$ cat src/rtl/fir_seq_pkg.sv
// fir_seq_pkg: shared state encoding and constants for the FIR sequencer.
package fir_seq_pkg;
  typedef enum logic [2:0] {IDLE, CAPTURE, CLEAR, ACCUM, DRAIN, OUTPUT} state_t;
  localparam int DRAIN_CYCLES = 1;
  localparam int OVR_CNT_W = 8;
endpackage

$ cat src/rtl/tap_counter.sv
// tap_counter: tap index counter with clear, enable and terminal-count flag.
module tap_counter #(
  parameter int TAPS = 16,
  parameter int SEL_W = $clog2(TAPS)
) (
  input  logic             clk,
  input  logic             reset,
  input  logic             clr,
  input  logic             en,
  output logic [SEL_W-1:0] cnt,
  output logic             tc
);
  assign tc = cnt == SEL_W'(TAPS - 1);
  always_ff @(posedge clk or negedge reset)
    if (!reset) cnt <= '0;
    else if (clr) cnt <= '0;
    else if (en && !tc) cnt <= cnt + SEL_W'(1);
endmodule

$ cat src/rtl/fir_seq_ctrl.sv
// fir_seq_ctrl: Moore sequencer driving FIR datapath enables per sample strobe.
// Define OVERRUN_CNT_EN to add the saturating overrun_cnt output.
module fir_seq_ctrl
  import fir_seq_pkg::*;
#(
  parameter int TAPS = 16,
  parameter int SEL_W = $clog2(TAPS)
) (
  input  logic             clk,
  input  logic             reset,
  input  logic             sample_strobe,
  input  logic             clr_overrun,
  output logic             in_en,
  output logic             shift_en,
  output logic             mac_clr,
  output logic             mac_en,
  output logic [SEL_W-1:0] tap_sel,
  output logic             out_en,
  output logic             out_valid,
  output logic             busy,
  output logic             overrun
`ifdef OVERRUN_CNT_EN
  ,
  output logic [OVR_CNT_W-1:0] overrun_cnt
`endif
);
  state_t state, state_nx;
  logic tc, cnt_clr, cnt_en, ovr_hit;
  // clearing on tc returns tap_sel to 0 as the sequence leaves ACCUM
  assign cnt_en  = state == ACCUM;
  assign cnt_clr = !cnt_en || tc;
  assign ovr_hit = sample_strobe && busy;
  tap_counter #(.TAPS(TAPS), .SEL_W(SEL_W)) u_tap_counter (
    .clk  (clk),
    .reset(reset),
    .clr  (cnt_clr),
    .en   (cnt_en),
    .cnt  (tap_sel),
    .tc   (tc)
  );
  always_ff @(posedge clk or negedge reset)
    if (!reset) begin
      state     <= IDLE;
      out_valid <= 1'b0;
      overrun   <= 1'b0;
    end else begin
      state     <= state_nx;
      out_valid <= state == OUTPUT;
      overrun   <= ovr_hit || (overrun && !clr_overrun);
    end
  always_comb begin
    state_nx = state;
    in_en    = state == CAPTURE;
    shift_en = state == CAPTURE;
    mac_clr  = state == CLEAR;
    mac_en   = state == ACCUM;
    out_en   = state == OUTPUT;
    busy     = state != IDLE;
    case (state)
      IDLE:    state_nx = sample_strobe ? CAPTURE : IDLE;
      CAPTURE: state_nx = CLEAR;
      CLEAR:   state_nx = ACCUM;
      ACCUM:   state_nx = tc ? DRAIN : ACCUM;
      DRAIN:   state_nx = OUTPUT;
      OUTPUT:  state_nx = IDLE;
      default: state_nx = IDLE;
    endcase
  end
`ifdef OVERRUN_CNT_EN
  always_ff @(posedge clk or negedge reset)
    if (!reset) overrun_cnt <= '0;
    else if (ovr_hit) overrun_cnt <= clr_overrun ? OVR_CNT_W'(1) : (&overrun_cnt ? overrun_cnt : overrun_cnt + OVR_CNT_W'(1));
    else if (clr_overrun) overrun_cnt <= '0;
`endif
endmodule

$ cat config.mk
export PLATFORM = ihp-sg13g2
export DESIGN_NAME = fir_seq_ctrl
export DESIGN_NICKNAME = d
export VERILOG_FILES = /design/src/rtl/fir_seq_pkg.sv /design/src/rtl/tap_counter.sv /design/src/rtl/fir_seq_ctrl.sv
export SDC_FILE = /design/constraint.sdc
export NUM_CORES = 1
export LEC_CHECK = 0
export BUFFER_PORTS_ARGS = -buffer_cell sg13g2_buf_4
export CAP_MARGIN = 20
export CORE_AREA = 24 24 87 90
export CTS_BUF_LIST = sg13g2_buf_8
export CTS_CLUSTER_SIZE = 8
export DETAILED_ROUTE_END_ITERATION = 8
export DIE_AREA = 0 0 111 114
export GPL_ROUTABILITY_DRIVEN = 0
export GPL_TIMING_DRIVEN = 0
export SLEW_MARGIN = 20
export SYNTH_ARGS = -nofsm -noshare
export SYNTH_HDL_FRONTEND = slang
export SYNTH_HIERARCHICAL = 1
export SYNTH_SLANG_ARGS = --single-unit
$ cat constraint.sdc
create_clock -name clk -period 1.31 [get_ports clk]
set_clock_uncertainty 0.15 [all_clocks]
set_input_delay 0.262 -clock clk [delete_from_list [all_inputs] [get_ports clk]]
set_output_delay 0.262 -clock clk [all_outputs]
set_load 0.03 [all_outputs]
After elaboration in Yosys (flattened, before gate mapping) --
Index checks and enable logic that the tools add are counted.
Storage, ports and cells: bits in registers 9, input port bits 4, output and inout port bits 12
Operators by class: $add $sub $neg 1, equal/unequal tests 6, mux-type cells 5, reductions and logical operators 11
Operators with widths (count):
- $pmux W3 S5 | 1
- $mux W4 | 2
- $eq A3 B2 Y1 const B | 2
- $eq A3 B3 Y1 const B | 2
- $add A4 B1 Y4 const B | 1
- $eq A4 B4 Y1 const B | 1
- $eq A3 B1 Y1 const B | 1
- $logic_and A1 B1 Y1 | 3
- $logic_not A1 Y1 | 3
- $logic_not A3 Y1 | 1
- $mux W3 | 1
- $reduce_bool A3 Y1 | 1
- $logic_or A1 B1 Y1 | 2
- $reduce_bool A2 Y1 | 1
- $mux W1 | 1

Longest topological paths before layout --
Gate-level depths: netlist (run 1).
word-level depth 5, depth in mapped cells 5, depth with buffers taken out 5

Modules after synthesis --
Netlist (run 1), hierarchy kept.
By module, submodules not included:
- fir_seq_ctrl | instances 1, cells an instance 24, area an instance 440.9 µm², seq. area each 244.9 µm²
- tap_counter | instances 1, cells an instance 21, area an instance 357.4 µm², seq. area each 196.0 µm²

Least setup slack after synthesis (run 1) --
OpenSTA, ideal clock, no wires.
path kind register to output, from register state[0], to output port shift_en, data arrival time 0.854 ns, slack 0.044 ns, stages on the path, launching flop included 4, buffers on the path 1, path through dfrbpq_1 inv_2 nor3_1 buf_1
Between the ends: longest elaborated chain between the ends 1
Ends and longest elaborated chain:
- start: declaration | line fir_seq_ctrl.sv:27 | state_t state, state_nx;
- start signal: assignment | line fir_seq_ctrl.sv:47 | state <= state_nx;
- $eq A3 B1 Y1
- end: declaration | line fir_seq_ctrl.sv:14 | output logic shift_en,
Every way passes these cells.

Worst setup path after layout (run 1) --
from register state[1], to output port mac_en
Between the ends: longest elaborated chain between the ends 1
Ends and longest elaborated chain:
- $eq A3 B2 Y1 | line fir_seq_ctrl.sv:56 | mac_en = state == ACCUM;
- end: declaration | line fir_seq_ctrl.sv:16 | output logic mac_en,
Every way passes these cells.

==> results of run 1 <==
[cell usage after synthesis]
| cell | number | share of area (%) |
|---|---|---|
| nor3_2 | 1 | 2.0 |
| dfrbpq_1 | 9 | 55 |
| nor3_1 | 6 | 6.8 |
| buf_1 | 1 | 0.91 |
| mux2_1 | 1 | 2.3 |
| a221oi_1 | 1 | 1.8 |
| nand2b_1 | 4 | 4.5 |
| and3_1 | 3 | 4.8 |
| nand3_1 | 2 | 2.3 |
| nor2_2 | 1 | 1.4 |
| and4_1 | 1 | 1.8 |
| nand2_1 | 1 | 0.91 |
| inv_2 | 2 | 1.8 |
| nor2_1 | 2 | 1.8 |
| inv_1 | 2 | 1.4 |
| a21o_1 | 2 | 3.2 |
| a21oi_1 | 2 | 2.3 |
| nand4_1 | 1 | 1.4 |
| and2_1 | 1 | 1.1 |
| nor2b_1 | 2 | 2.3 |
[flip-flops by register name, indices dropped and copies added (netlist names)]
signal,count
state,3
overrun,1
u_tap_counter/cnt,4
out_valid,1
[metal layers]
metal / routed length, microns / GRT usage [%] / part of all wire [%]
Metal2: 741 / 4.13 / 47
Metal3: 823 / 3.27 / 52
Metal4: 4 / 0 / 0.25
Metal5: 0 / 0 / 0
[path summary, 6_finish.rpt]
check,from,to,depth (start not counted)
setup / recovery,state[1]$_DFF_PN0_,mac_en,4
hold / removal,state[2]$_DFF_PN0_,out_valid$_DFF_PN0_,1
setup reg to reg,state[1]$_DFF_PN0_,u_tap_counter/cnt[2]$_DFFE_PN0P_,6
hold reg to reg,state[2]$_DFF_PN0_,out_valid$_DFF_PN0_,1
max in group asynchronous,reset,u_tap_counter/cnt[1]$_DFFE_PN0P_,2
min in group asynchronous,reset,state[2]$_DFF_PN0_,1
[stage by stage]
| stage | std cells | setup WS [ns] |
|---|---|---|
| 3_5_place_dp | 63 | 0.0879 |
| 3_3_place_gp | 60 | 0.122 |
| 2_1_floorplan | 45 | 0.0437 |
| 6_report | 67 | 0.0854 |
| 5_1_grt | 67 | 0.0124 |
| 4_1_cts | 67 | 0.00854 |
[cells by family (layout without fill, tap and decap cells)]
logic type,Yosys count,count (layout),synth area share (%)
compound gates,5,5,7.27
mux,1,1,2.27
buf+inv,5,27,4.09
simple gates,25,25,31.1
flops,9,9,55.2
[critical path: stages (launching register included)]
cell      delay, ns
dfrbpq_1       0.25
inv_2          0.06
nor3_2         0.11
buf_2          0.14
buf_4          0.13
[placed cells by master (no fill, tap or decap), drive strengths merged]
| cell | instances |
|---|---|
| inv | 5 |
| and2 | 1 |
| a21o | 2 |
| nor2b | 2 |
| mux2 | 1 |
| nand3 | 2 |
| buf | 22 |
| nor2 | 3 |
| nand4 | 1 |
| nand2b | 4 |
| and3 | 3 |
| a21oi | 2 |
| nand2 | 1 |
| and4 | 1 |
| nor3 | 7 |
| a221oi | 1 |
| dfrbpq | 9 |
[cell type report]
class	count	area, sq um	area share [%]
Multi-Input combinational cell	31	325	29.1
Sequential cell	9	441	39.5
Inverter	4	25.4	2.28
Clock inverter	1	5.44	0.488
Clock buffer	3	70.8	6.34
Timing Repair Buffer	18	241	21.6
Buffer	1	7.26	0.650
[power by group through the flow]
| stage | logic, mW | clock network, mW | registers [mW] |
|---|---|---|---|
| floorplan | 0.184 | 0 | 0.591 |
| global placement | 0.380 | 0 | 0.549 |
| detailed placement | 0.396 | 0 | 0.549 |
| finish | 0.392 | 0.244 | 0.545 |
| global route | 0.435 | 0.261 | 0.557 |
| CTS | 0.398 | 0.249 | 0.546 |
==> impl_metrics.json, run 1 <==
{
  "ant_nets": 0,
  "dieArea_sq_mm": 0.0127,
  "yosysSeqAreaShare_pct": 55.2,
  "status": "complete, no violations",
  "tightest_slew_ns": 0.223,
  "wl_microns": 1570,
  "finalPower_mw": 1.18,
  "dr.pass1.iters": 4,
  "hold_class": "reg -> reg",
  "setup_violations": 0,
  "worstSetupPathType": "reg -> out",
  "cp_data_arrival_time_ns": 0.81,
  "grt_max_degree": 9,
  "ys_ff_latch": 9,
  "synthCells": 45,
  "cap_violations": 0,
  "fillers": 273,
  "routedWlPerCell_microns": 23.4,
  "required_ns": 0.90,
  "insertion_delay_ns": 0.12,
  "h-tree-depth": 1,
  "clockPowerShare_pct": 20.7,
  "drive_gt1_share_pct": 34.3,
  "via_per_inst": 5.57,
  "core_region_area_sq_mm": 0.00380,
  "grt_pass1_vias": 407,
  "whs_ns": 0.145,
  "nets": 72,
  "syn-num-nets": 49,
  "cts_hold_buf": 0,
  "worstSetupEndpointType": "primary output",
  "clock-sinks": 9,
  "avgSynthCellArea_sq_um": 17.7,
  "finalInstanceArea_sq_mm": 0.00112,
  "cts_inserted_buffers": 3,
  "hpwl_microns": 1280,
  "p_comb_share_pct": 33.2,
  "finalSetupTns_ns": 0,
  "grt_pass1_wl_microns": 2440,
  "ir_drop_mv": 2.09,
  "hold_viol_final": 0,
  "yosys_warnings": 4,
  "fin_crit_ns": 1.22,
  "switching_share_pct": 28.8,
  "rsz0062_at_grt": "false",
  "crit_fanout": 8,
  "relSlewSlack_pct": 91.1,
  "internal_power_mw": 0.841,
  "seqPwrFrac_pct": 46.1,
  "io-pin-count": 16,
  "grt_remaining_overflow": 0,
  "p_leak_nw": 172,
  "numPortBuffers": 15,
  "placed_area_sq_mm": 0.00104,
  "vias": 373,
  "drt_iter0_drc": 25,
  "clockBufferDepth": 2,
  "ff2ff_setup_slack_ns": 0.14,
  "antenna_found_initial": 0,
  "num_antenna_cells": 0,
  "tapCellCount": 0,
  "p_switching_mw": 0.340,
  "cts_tree": "built",
  "fmax_mhz": 817,
  "drv_slew": 0,
  "synth_cell_types": 20,
  "p_per_area_mw_per_mm2": 1060,
  "cts_resized": 0,
  "final_util_pct": 29.3,
  "initial_core_util_pct": 21.0,
  "area_growth_pct": 39.8,
  "period_share_pct": 93.5,
  "clk_pin_slew_ns": 0.02,
  "clockRootBuffer": "buf_8",
  "synth.cell_area_sq_um": 798,
  "die-height_microns": 114,
  "drv_fanout": 0,
  "cts_setup_buffers": 0,
  "cp-start-kind": "register",
  "die_x_microns": 111,
  "drcViolationCount": 0,
  "grt_usage_pct": 1.82,
  "rows": 16
}
Power figures use the tool's default switching activity.
==> run 2: changes to the inputs <==
CORE_AREA = 18 18 81 84   (was 24 24 87 90)
DIE_AREA = 0 0 99 102   (was 0 0 111 114)
==> run 2 against run 1 <==
  * Hold slack better by 0.0043 ns
  * Sequential share of layout area fell by 0.35 points
  * Power up 1.3%
  * Register-to-register slack got worse by 0.02 ns
  * Global-route usage increased by 0.77 points
  * First-iteration DRC count increased by 8.0%
  * Die area down 20%
  * Wire length grew 6.5%
  * Core utilization down 1.2 points
  * Final cell count is the same
  * Cell area rose by 1.3%
  * Critical path type unchanged
  * Highest routed layer unchanged
==> impl_metrics.json, run 2 (synthesized netlist as in run 1, its figures left out) <==
{
  "critPathMostFrequentCell": "buf_4",
  "insertion_delay_ns": 0.12,
  "h-tree-depth": 1,
  "hpwl_microns": 1290,
  "worstSetupEndpointType": "primary output",
  "cap_violations": 0,
  "whs_ns": 0.149,
  "drt_iter0_drc": 27,
  "vias": 384,
  "clock-sinks": 9,
  "worstSetupPathType": "reg -> out",
  "drv_slew": 0,
  "grtUsagemetal2_pct": 6.82,
  "core_region_area_sq_mm": 0.00401,
  "grt_pass1_vias": 398,
  "relSlewSlack_pct": 90.9,
  "cts_setup_buffers": 0,
  "regToRegStartpoint": "state[2]$_DFF_PN0_",
  "clockRootBuffer": "buf_8",
  "hold_start": "state[2]$_DFF_PN0_",
  "antenna_found_initial": 0,
  "required_ns": 0.90,
  "cts_tree": "built",
  "tapCellCount": 0,
  "io-pin-count": 16,
  "hold_viol_final": 0,
  "die-height_microns": 102,
  "largest_reg_flops": 4,
  "grt_util_metal4_pct": 0,
  "layout_commonest_cell": "buf_4",
  "p_leak_nw": 186,
  "drive_gt1_share_pct": 37.3,
  "wl_microns": 1670,
  "die_x_microns": 99,
  "hold_class": "reg -> reg",
  "ir_drop_mv": 3.36,
  "dr.pass1.iters": 3,
  "ant_nets": 0,
  "crit_buf_inv": 3,
  "status": "complete, no violations",
  "p_per_area_mw_per_mm2": 1060,
  "rsz0062_at_grt": "false",
  "cts_inserted_buffers": 3,
  "setup_violations": 0,
  "grt_remaining_overflow": 0,
  "metal2_length_microns": 879,
  "holdPathEnd": "out_valid$_DFF_PN0_",
  "clk_pin_slew_ns": 0.02,
  "mostFrequentLayoutCells": "buf_4, dfrbpq_1, nor3_1",
  "area_growth_pct": 41.6,
  "drcViolationCount": 0,
  "tightest_slew_ns": 0.229,
  "routedWlPerCell_microns": 24.9,
  "finalSetupTns_ns": 0,
  "metal3_usage_pct": 3.86,
  "grt_usage_pct": 2.60,
  "initial_core_util_pct": 19.9,
  "fin_crit_ns": 1.23,
  "grt_pass1_wl_microns": 2760,
  "num_antenna_cells": 0,
  "dieArea_sq_mm": 0.0101,
  "clockBufferDepth": 2,
  "drv_fanout": 0,
  "route.metal4.wl_microns": 4,
  "worstReg2RegEnd": "u_tap_counter/cnt[2]$_DFFE_PN0P_",
  "crit_fanout": 8,
  "rows": 17,
  "final_util_pct": 28.2,
  "fillers": 276,
  "slowest_delay_ns": 0.17,
  "grt_max_degree": 9,
  "path_delay_family": "buffers and inverters",
  "reg2reg_depth": 6,
  "finalPower_mw": 1.20,
  "cp_data_arrival_time_ns": 0.82,
  "cp-start-kind": "register",
  "hold_depth": 1,
  "grt_busiest_layer": "Metal2",
  "regMostFlops": "u_tap_counter/cnt",
  "cp_slowest_cell": "dfrbpq_1",
  "numPortBuffers": 15,
  "ff2ff_setup_slack_ns": 0.12,
  "fmax_mhz": 811,
  "nets": 72,
  "cp_cell_sequence": "buf_1 -> nor3_2 -> buf_4 -> buf_4",
  "via_per_inst": 5.73,
  "wl_metal3_microns": 787,
  "period_share_pct": 94.2,
  "largestRegisters": "u_tap_counter/cnt x4, state x3",
  "startpoint": "state[2]$_DFF_PN0_"
}
-- run 2: metrics by stage --
stage	cells	area, sq um	setup WS [ns]
floorplan	45	798	0.0437
global route	67	1130	0.0103
detailed placement	63	1040	0.0845
finish	67	1130	0.0765
CTS	67	1120	0.0185
global placement	60	1020	0.124
-- run 2: layer usage --
layer	share of wire, %	vias up
Metal4	0.24	0
Metal3	47	4
Metal5	0	-
Metal2	53	173
Metal1	-	207
-- run 2: how the worst max path moves through the flow --
stage	to	slack, ns	cells past startpoint
floorplan	shift_en	0.04	3
global placement	u_tap_counter/cnt[2]$_DFFE_PN0P_	0.12	5
detailed placement	u_tap_counter/cnt[2]$_DFFE_PN0P_	0.08	6
CTS	shift_en	0.02	4
global route	mac_en	0.01	4
finish	mac_en	0.08	4
-- run 2: layout make-up --
| cell class | count | area, sq um | share of cell area [%] |
|---|---|---|---|
| Buffer | 1 | 7.26 | 0.642 |
| Sequential cell | 9 | 443 | 39.2 |
| Inverter | 4 | 25.4 | 2.25 |
| Clock inverter | 1 | 5.44 | 0.482 |
| Multi-Input combinational cell | 31 | 332 | 29.4 |
| Clock buffer | 3 | 70.8 | 6.26 |
| Timing Repair Buffer | 18 | 247 | 21.8 |
-- run 2: worst register-to-register path: cells and delay by family (launching register included) --
kind                   cells  stage delay (ns)
flip-flops                 1             0.17
AND/OR/NAND/NOR            3             0.31
buffers and inverters      2             0.30
multiplexers               1             0.15
-- run 2: timing repair --
action,in CTS,in global routing
endpoints found under the setup margin,1,2
resized for setup,1,3
hold buffers,0,0
hold endpoints to repair,0,0
-- run 2: power breakdown --
part / internal [mW] / switching, mW / total, mW
clock: 0.171 / 0.0717 / 0.242
sequential: 0.480 / 0.0688 / 0.549
combinational: 0.199 / 0.206 / 0.405
==> run 3: changes to the inputs <==
BUFFER_PORTS_ARGS = -buffer_cell sg13g2_buf_2   (was -buffer_cell sg13g2_buf_4)
PLACE_DENSITY = 0.48   (was default)
==> run 3 against run 2 <==
  * Hold slack better by 0.0091 ns
  * Sequential share of layout area rose by 3.3 points
  * First-iteration DRC count is the same
  * Wire length is 3.6% lower
  * Fmax is 0.30% higher
  * Largest cell class unchanged
  * Sequential power hardly changed
==> impl_metrics.json, run 3 (synthesized netlist as in run 1, its figures left out) <==
{
  "clock-sinks": 9,
  "layout_commonest_cell": "buf_2",
  "p_leak_nw": 189,
  "routedWlPerCell_microns": 24.0,
  "cts_hold_buf": 0,
  "grt_busiest_layer": "Metal2",
  "num_antenna_cells": 0,
  "drive_gt1_share_pct": 35.8,
  "grt_util_metal4_pct": 0,
  "dr.pass1.iters": 4,
  "fin_crit_ns": 1.23,
  "insertion_delay_ns": 0.12,
  "clockPowerShare_pct": 21.3,
  "clockRootBuffer": "buf_8",
  "seqPwrFrac_pct": 47.5,
  "wl_microns": 1610,
  "largestRegisters": "u_tap_counter/cnt x4, state x3",
  "required_ns": 0.90,
  "hold_class": "in -> async",
  "vias": 374,
  "regToRegStartpoint": "state[0]$_DFF_PN0_",
  "die-height_microns": 102,
  "ir_drop_mv": 4.36,
  "worstSetupEndpointType": "primary output",
  "grt_pass1_vias": 387,
  "cp_data_arrival_time_ns": 0.82,
  "internal_power_mw": 0.808,
  "worstSetupPathType": "reg -> out",
  "initial_core_util_pct": 19.9,
  "numPortBuffers": 15,
  "reg2reg_depth": 6,
  "slowest_delay_ns": 0.25,
  "period_share_pct": 93.9,
  "crit_fanout": 8,
  "cp-start-kind": "register",
  "hpwl_microns": 1250,
  "die_x_microns": 99,
  "grtUsagemetal2_pct": 7.33,
  "dieArea_sq_mm": 0.0101,
  "cap_violations": 0,
  "fmax_mhz": 813,
  "finalSetupTns_ns": 0,
  "core_region_area_sq_mm": 0.00401,
  "cp_slowest_cell": "dfrbpq_1",
  "via_per_inst": 5.58,
  "path_delay_family": "buffers and inverters",
  "cts_inserted_buffers": 3,
  "crit_buf_inv": 3,
  "ant_nets": 0,
  "whs_ns": 0.158,
  "largest_reg_flops": 4,
  "startpoint": "state[0]$_DFF_PN0_",
  "clk_pin_slew_ns": 0.02,
  "metal3_usage_pct": 3.38,
  "tapCellCount": 0,
  "status": "complete, no violations",
  "mostFrequentLayoutCells": "buf_2, dfrbpq_1, nor3_1",
  "drcViolationCount": 0,
  "cts_tree": "built",
  "io-pin-count": 16,
  "drv_fanout": 0,
  "grt_max_degree": 9,
  "setup_violations": 0,
  "p_per_area_mw_per_mm2": 1100,
  "clockBufferDepth": 2,
  "antenna_found_initial": 0,
  "rows": 17,
  "h-tree-depth": 1,
  "grt_remaining_overflow": 0,
  "area_growth_pct": 30.5,
  "relSlewSlack_pct": 90.7,
  "ff2ff_setup_slack_ns": 0.13,
  "grt_pass1_wl_microns": 2560,
  "p_comb_share_pct": 31.2,
  "drt_iter0_drc": 27,
  "tightest_slew_ns": 0.234,
  "nets": 72,
  "switching_share_pct": 29.7,
  "rsz0062_at_grt": "false",
  "cts_setup_buffers": 0,
  "drv_slew": 0,
  "grt_usage_pct": 2.58,
  "p_switching_mw": 0.342,
  "hold_viol_final": 0,
  "cp_cell_sequence": "inv_2 -> nor3_2 -> buf_4 -> buf_2",
  "worstReg2RegEnd": "u_tap_counter/cnt[2]$_DFFE_PN0P_",
  "regMostFlops": "u_tap_counter/cnt"
}
run 3: changes by cell type in the layout (fill, tap and decap cells not counted):
cell,previous run,this run
buf_2,0,15
nor3_2,2,1
nor3_1,5,6
buf_4,16,1
run 3: worst max-delay path by stage:
stage | end | cells after the start
after floorplan | shift_en | 3
after global placement | u_tap_counter/cnt[2]$_DFFE_PN0P_ | 5
after detailed placement | u_tap_counter/cnt[2]$_DFFE_PN0P_ | 6
after CTS | mac_en | 4
after global routing | mac_en | 4
final | mac_en | 4
run 3: power by group through the flow:
stage | Sequential, mW | Combinational, mW | Clock, mW
2_1_floorplan | 0.591 | 0.184 | 0
3_3_place_gp | 0.549 | 0.337 | 0
3_5_place_dp | 0.548 | 0.352 | 0
4_1_cts | 0.545 | 0.353 | 0.251
5_1_grt | 0.559 | 0.391 | 0.266
6_report | 0.547 | 0.359 | 0.245
run 3: cell type report:
type | instances | area (sq um)
fill | 283 | 2970
sequential | 9 | 443
multi-input combinational | 31 | 325
timing repair buffer | 18 | 165
clock buffer | 3 | 70.8
inverter | 4 | 25.4
buffer | 1 | 7.26
clock inverter | 1 | 5.44
run 3: per-layer routing:
layer	wire length [microns]	vias to the layer above
Metal1	-	209
Metal2	988	159
Metal3	603	6
Metal4	18	0
Metal5	0	-
run 3: what timing repair did:
item / in CTS / in global routing
gates resized for setup: 0 / 3
endpoints found under the setup margin: 0 / 4
hold endpoints to repair: 0 / 0
run 3: stage by stage:
step / power (mW) / setup WS (ns) / util [%] / instances / cell area [sq um]
after detailed placement: 0.900 / 0.0706 / 23.8 / 63 / 956
after CTS: 1.15 / 0.00211 / 25.7 / 67 / 1030
final: 1.15 / 0.0802 / 26.0 / 67 / 1040
after floorplan: 0.774 / 0.0437 / - / 45 / 798
after global routing: 1.22 / 0.00561 / 26.0 / 67 / 1040
after global placement: 0.886 / 0.114 / 23.3 / 60 / 934
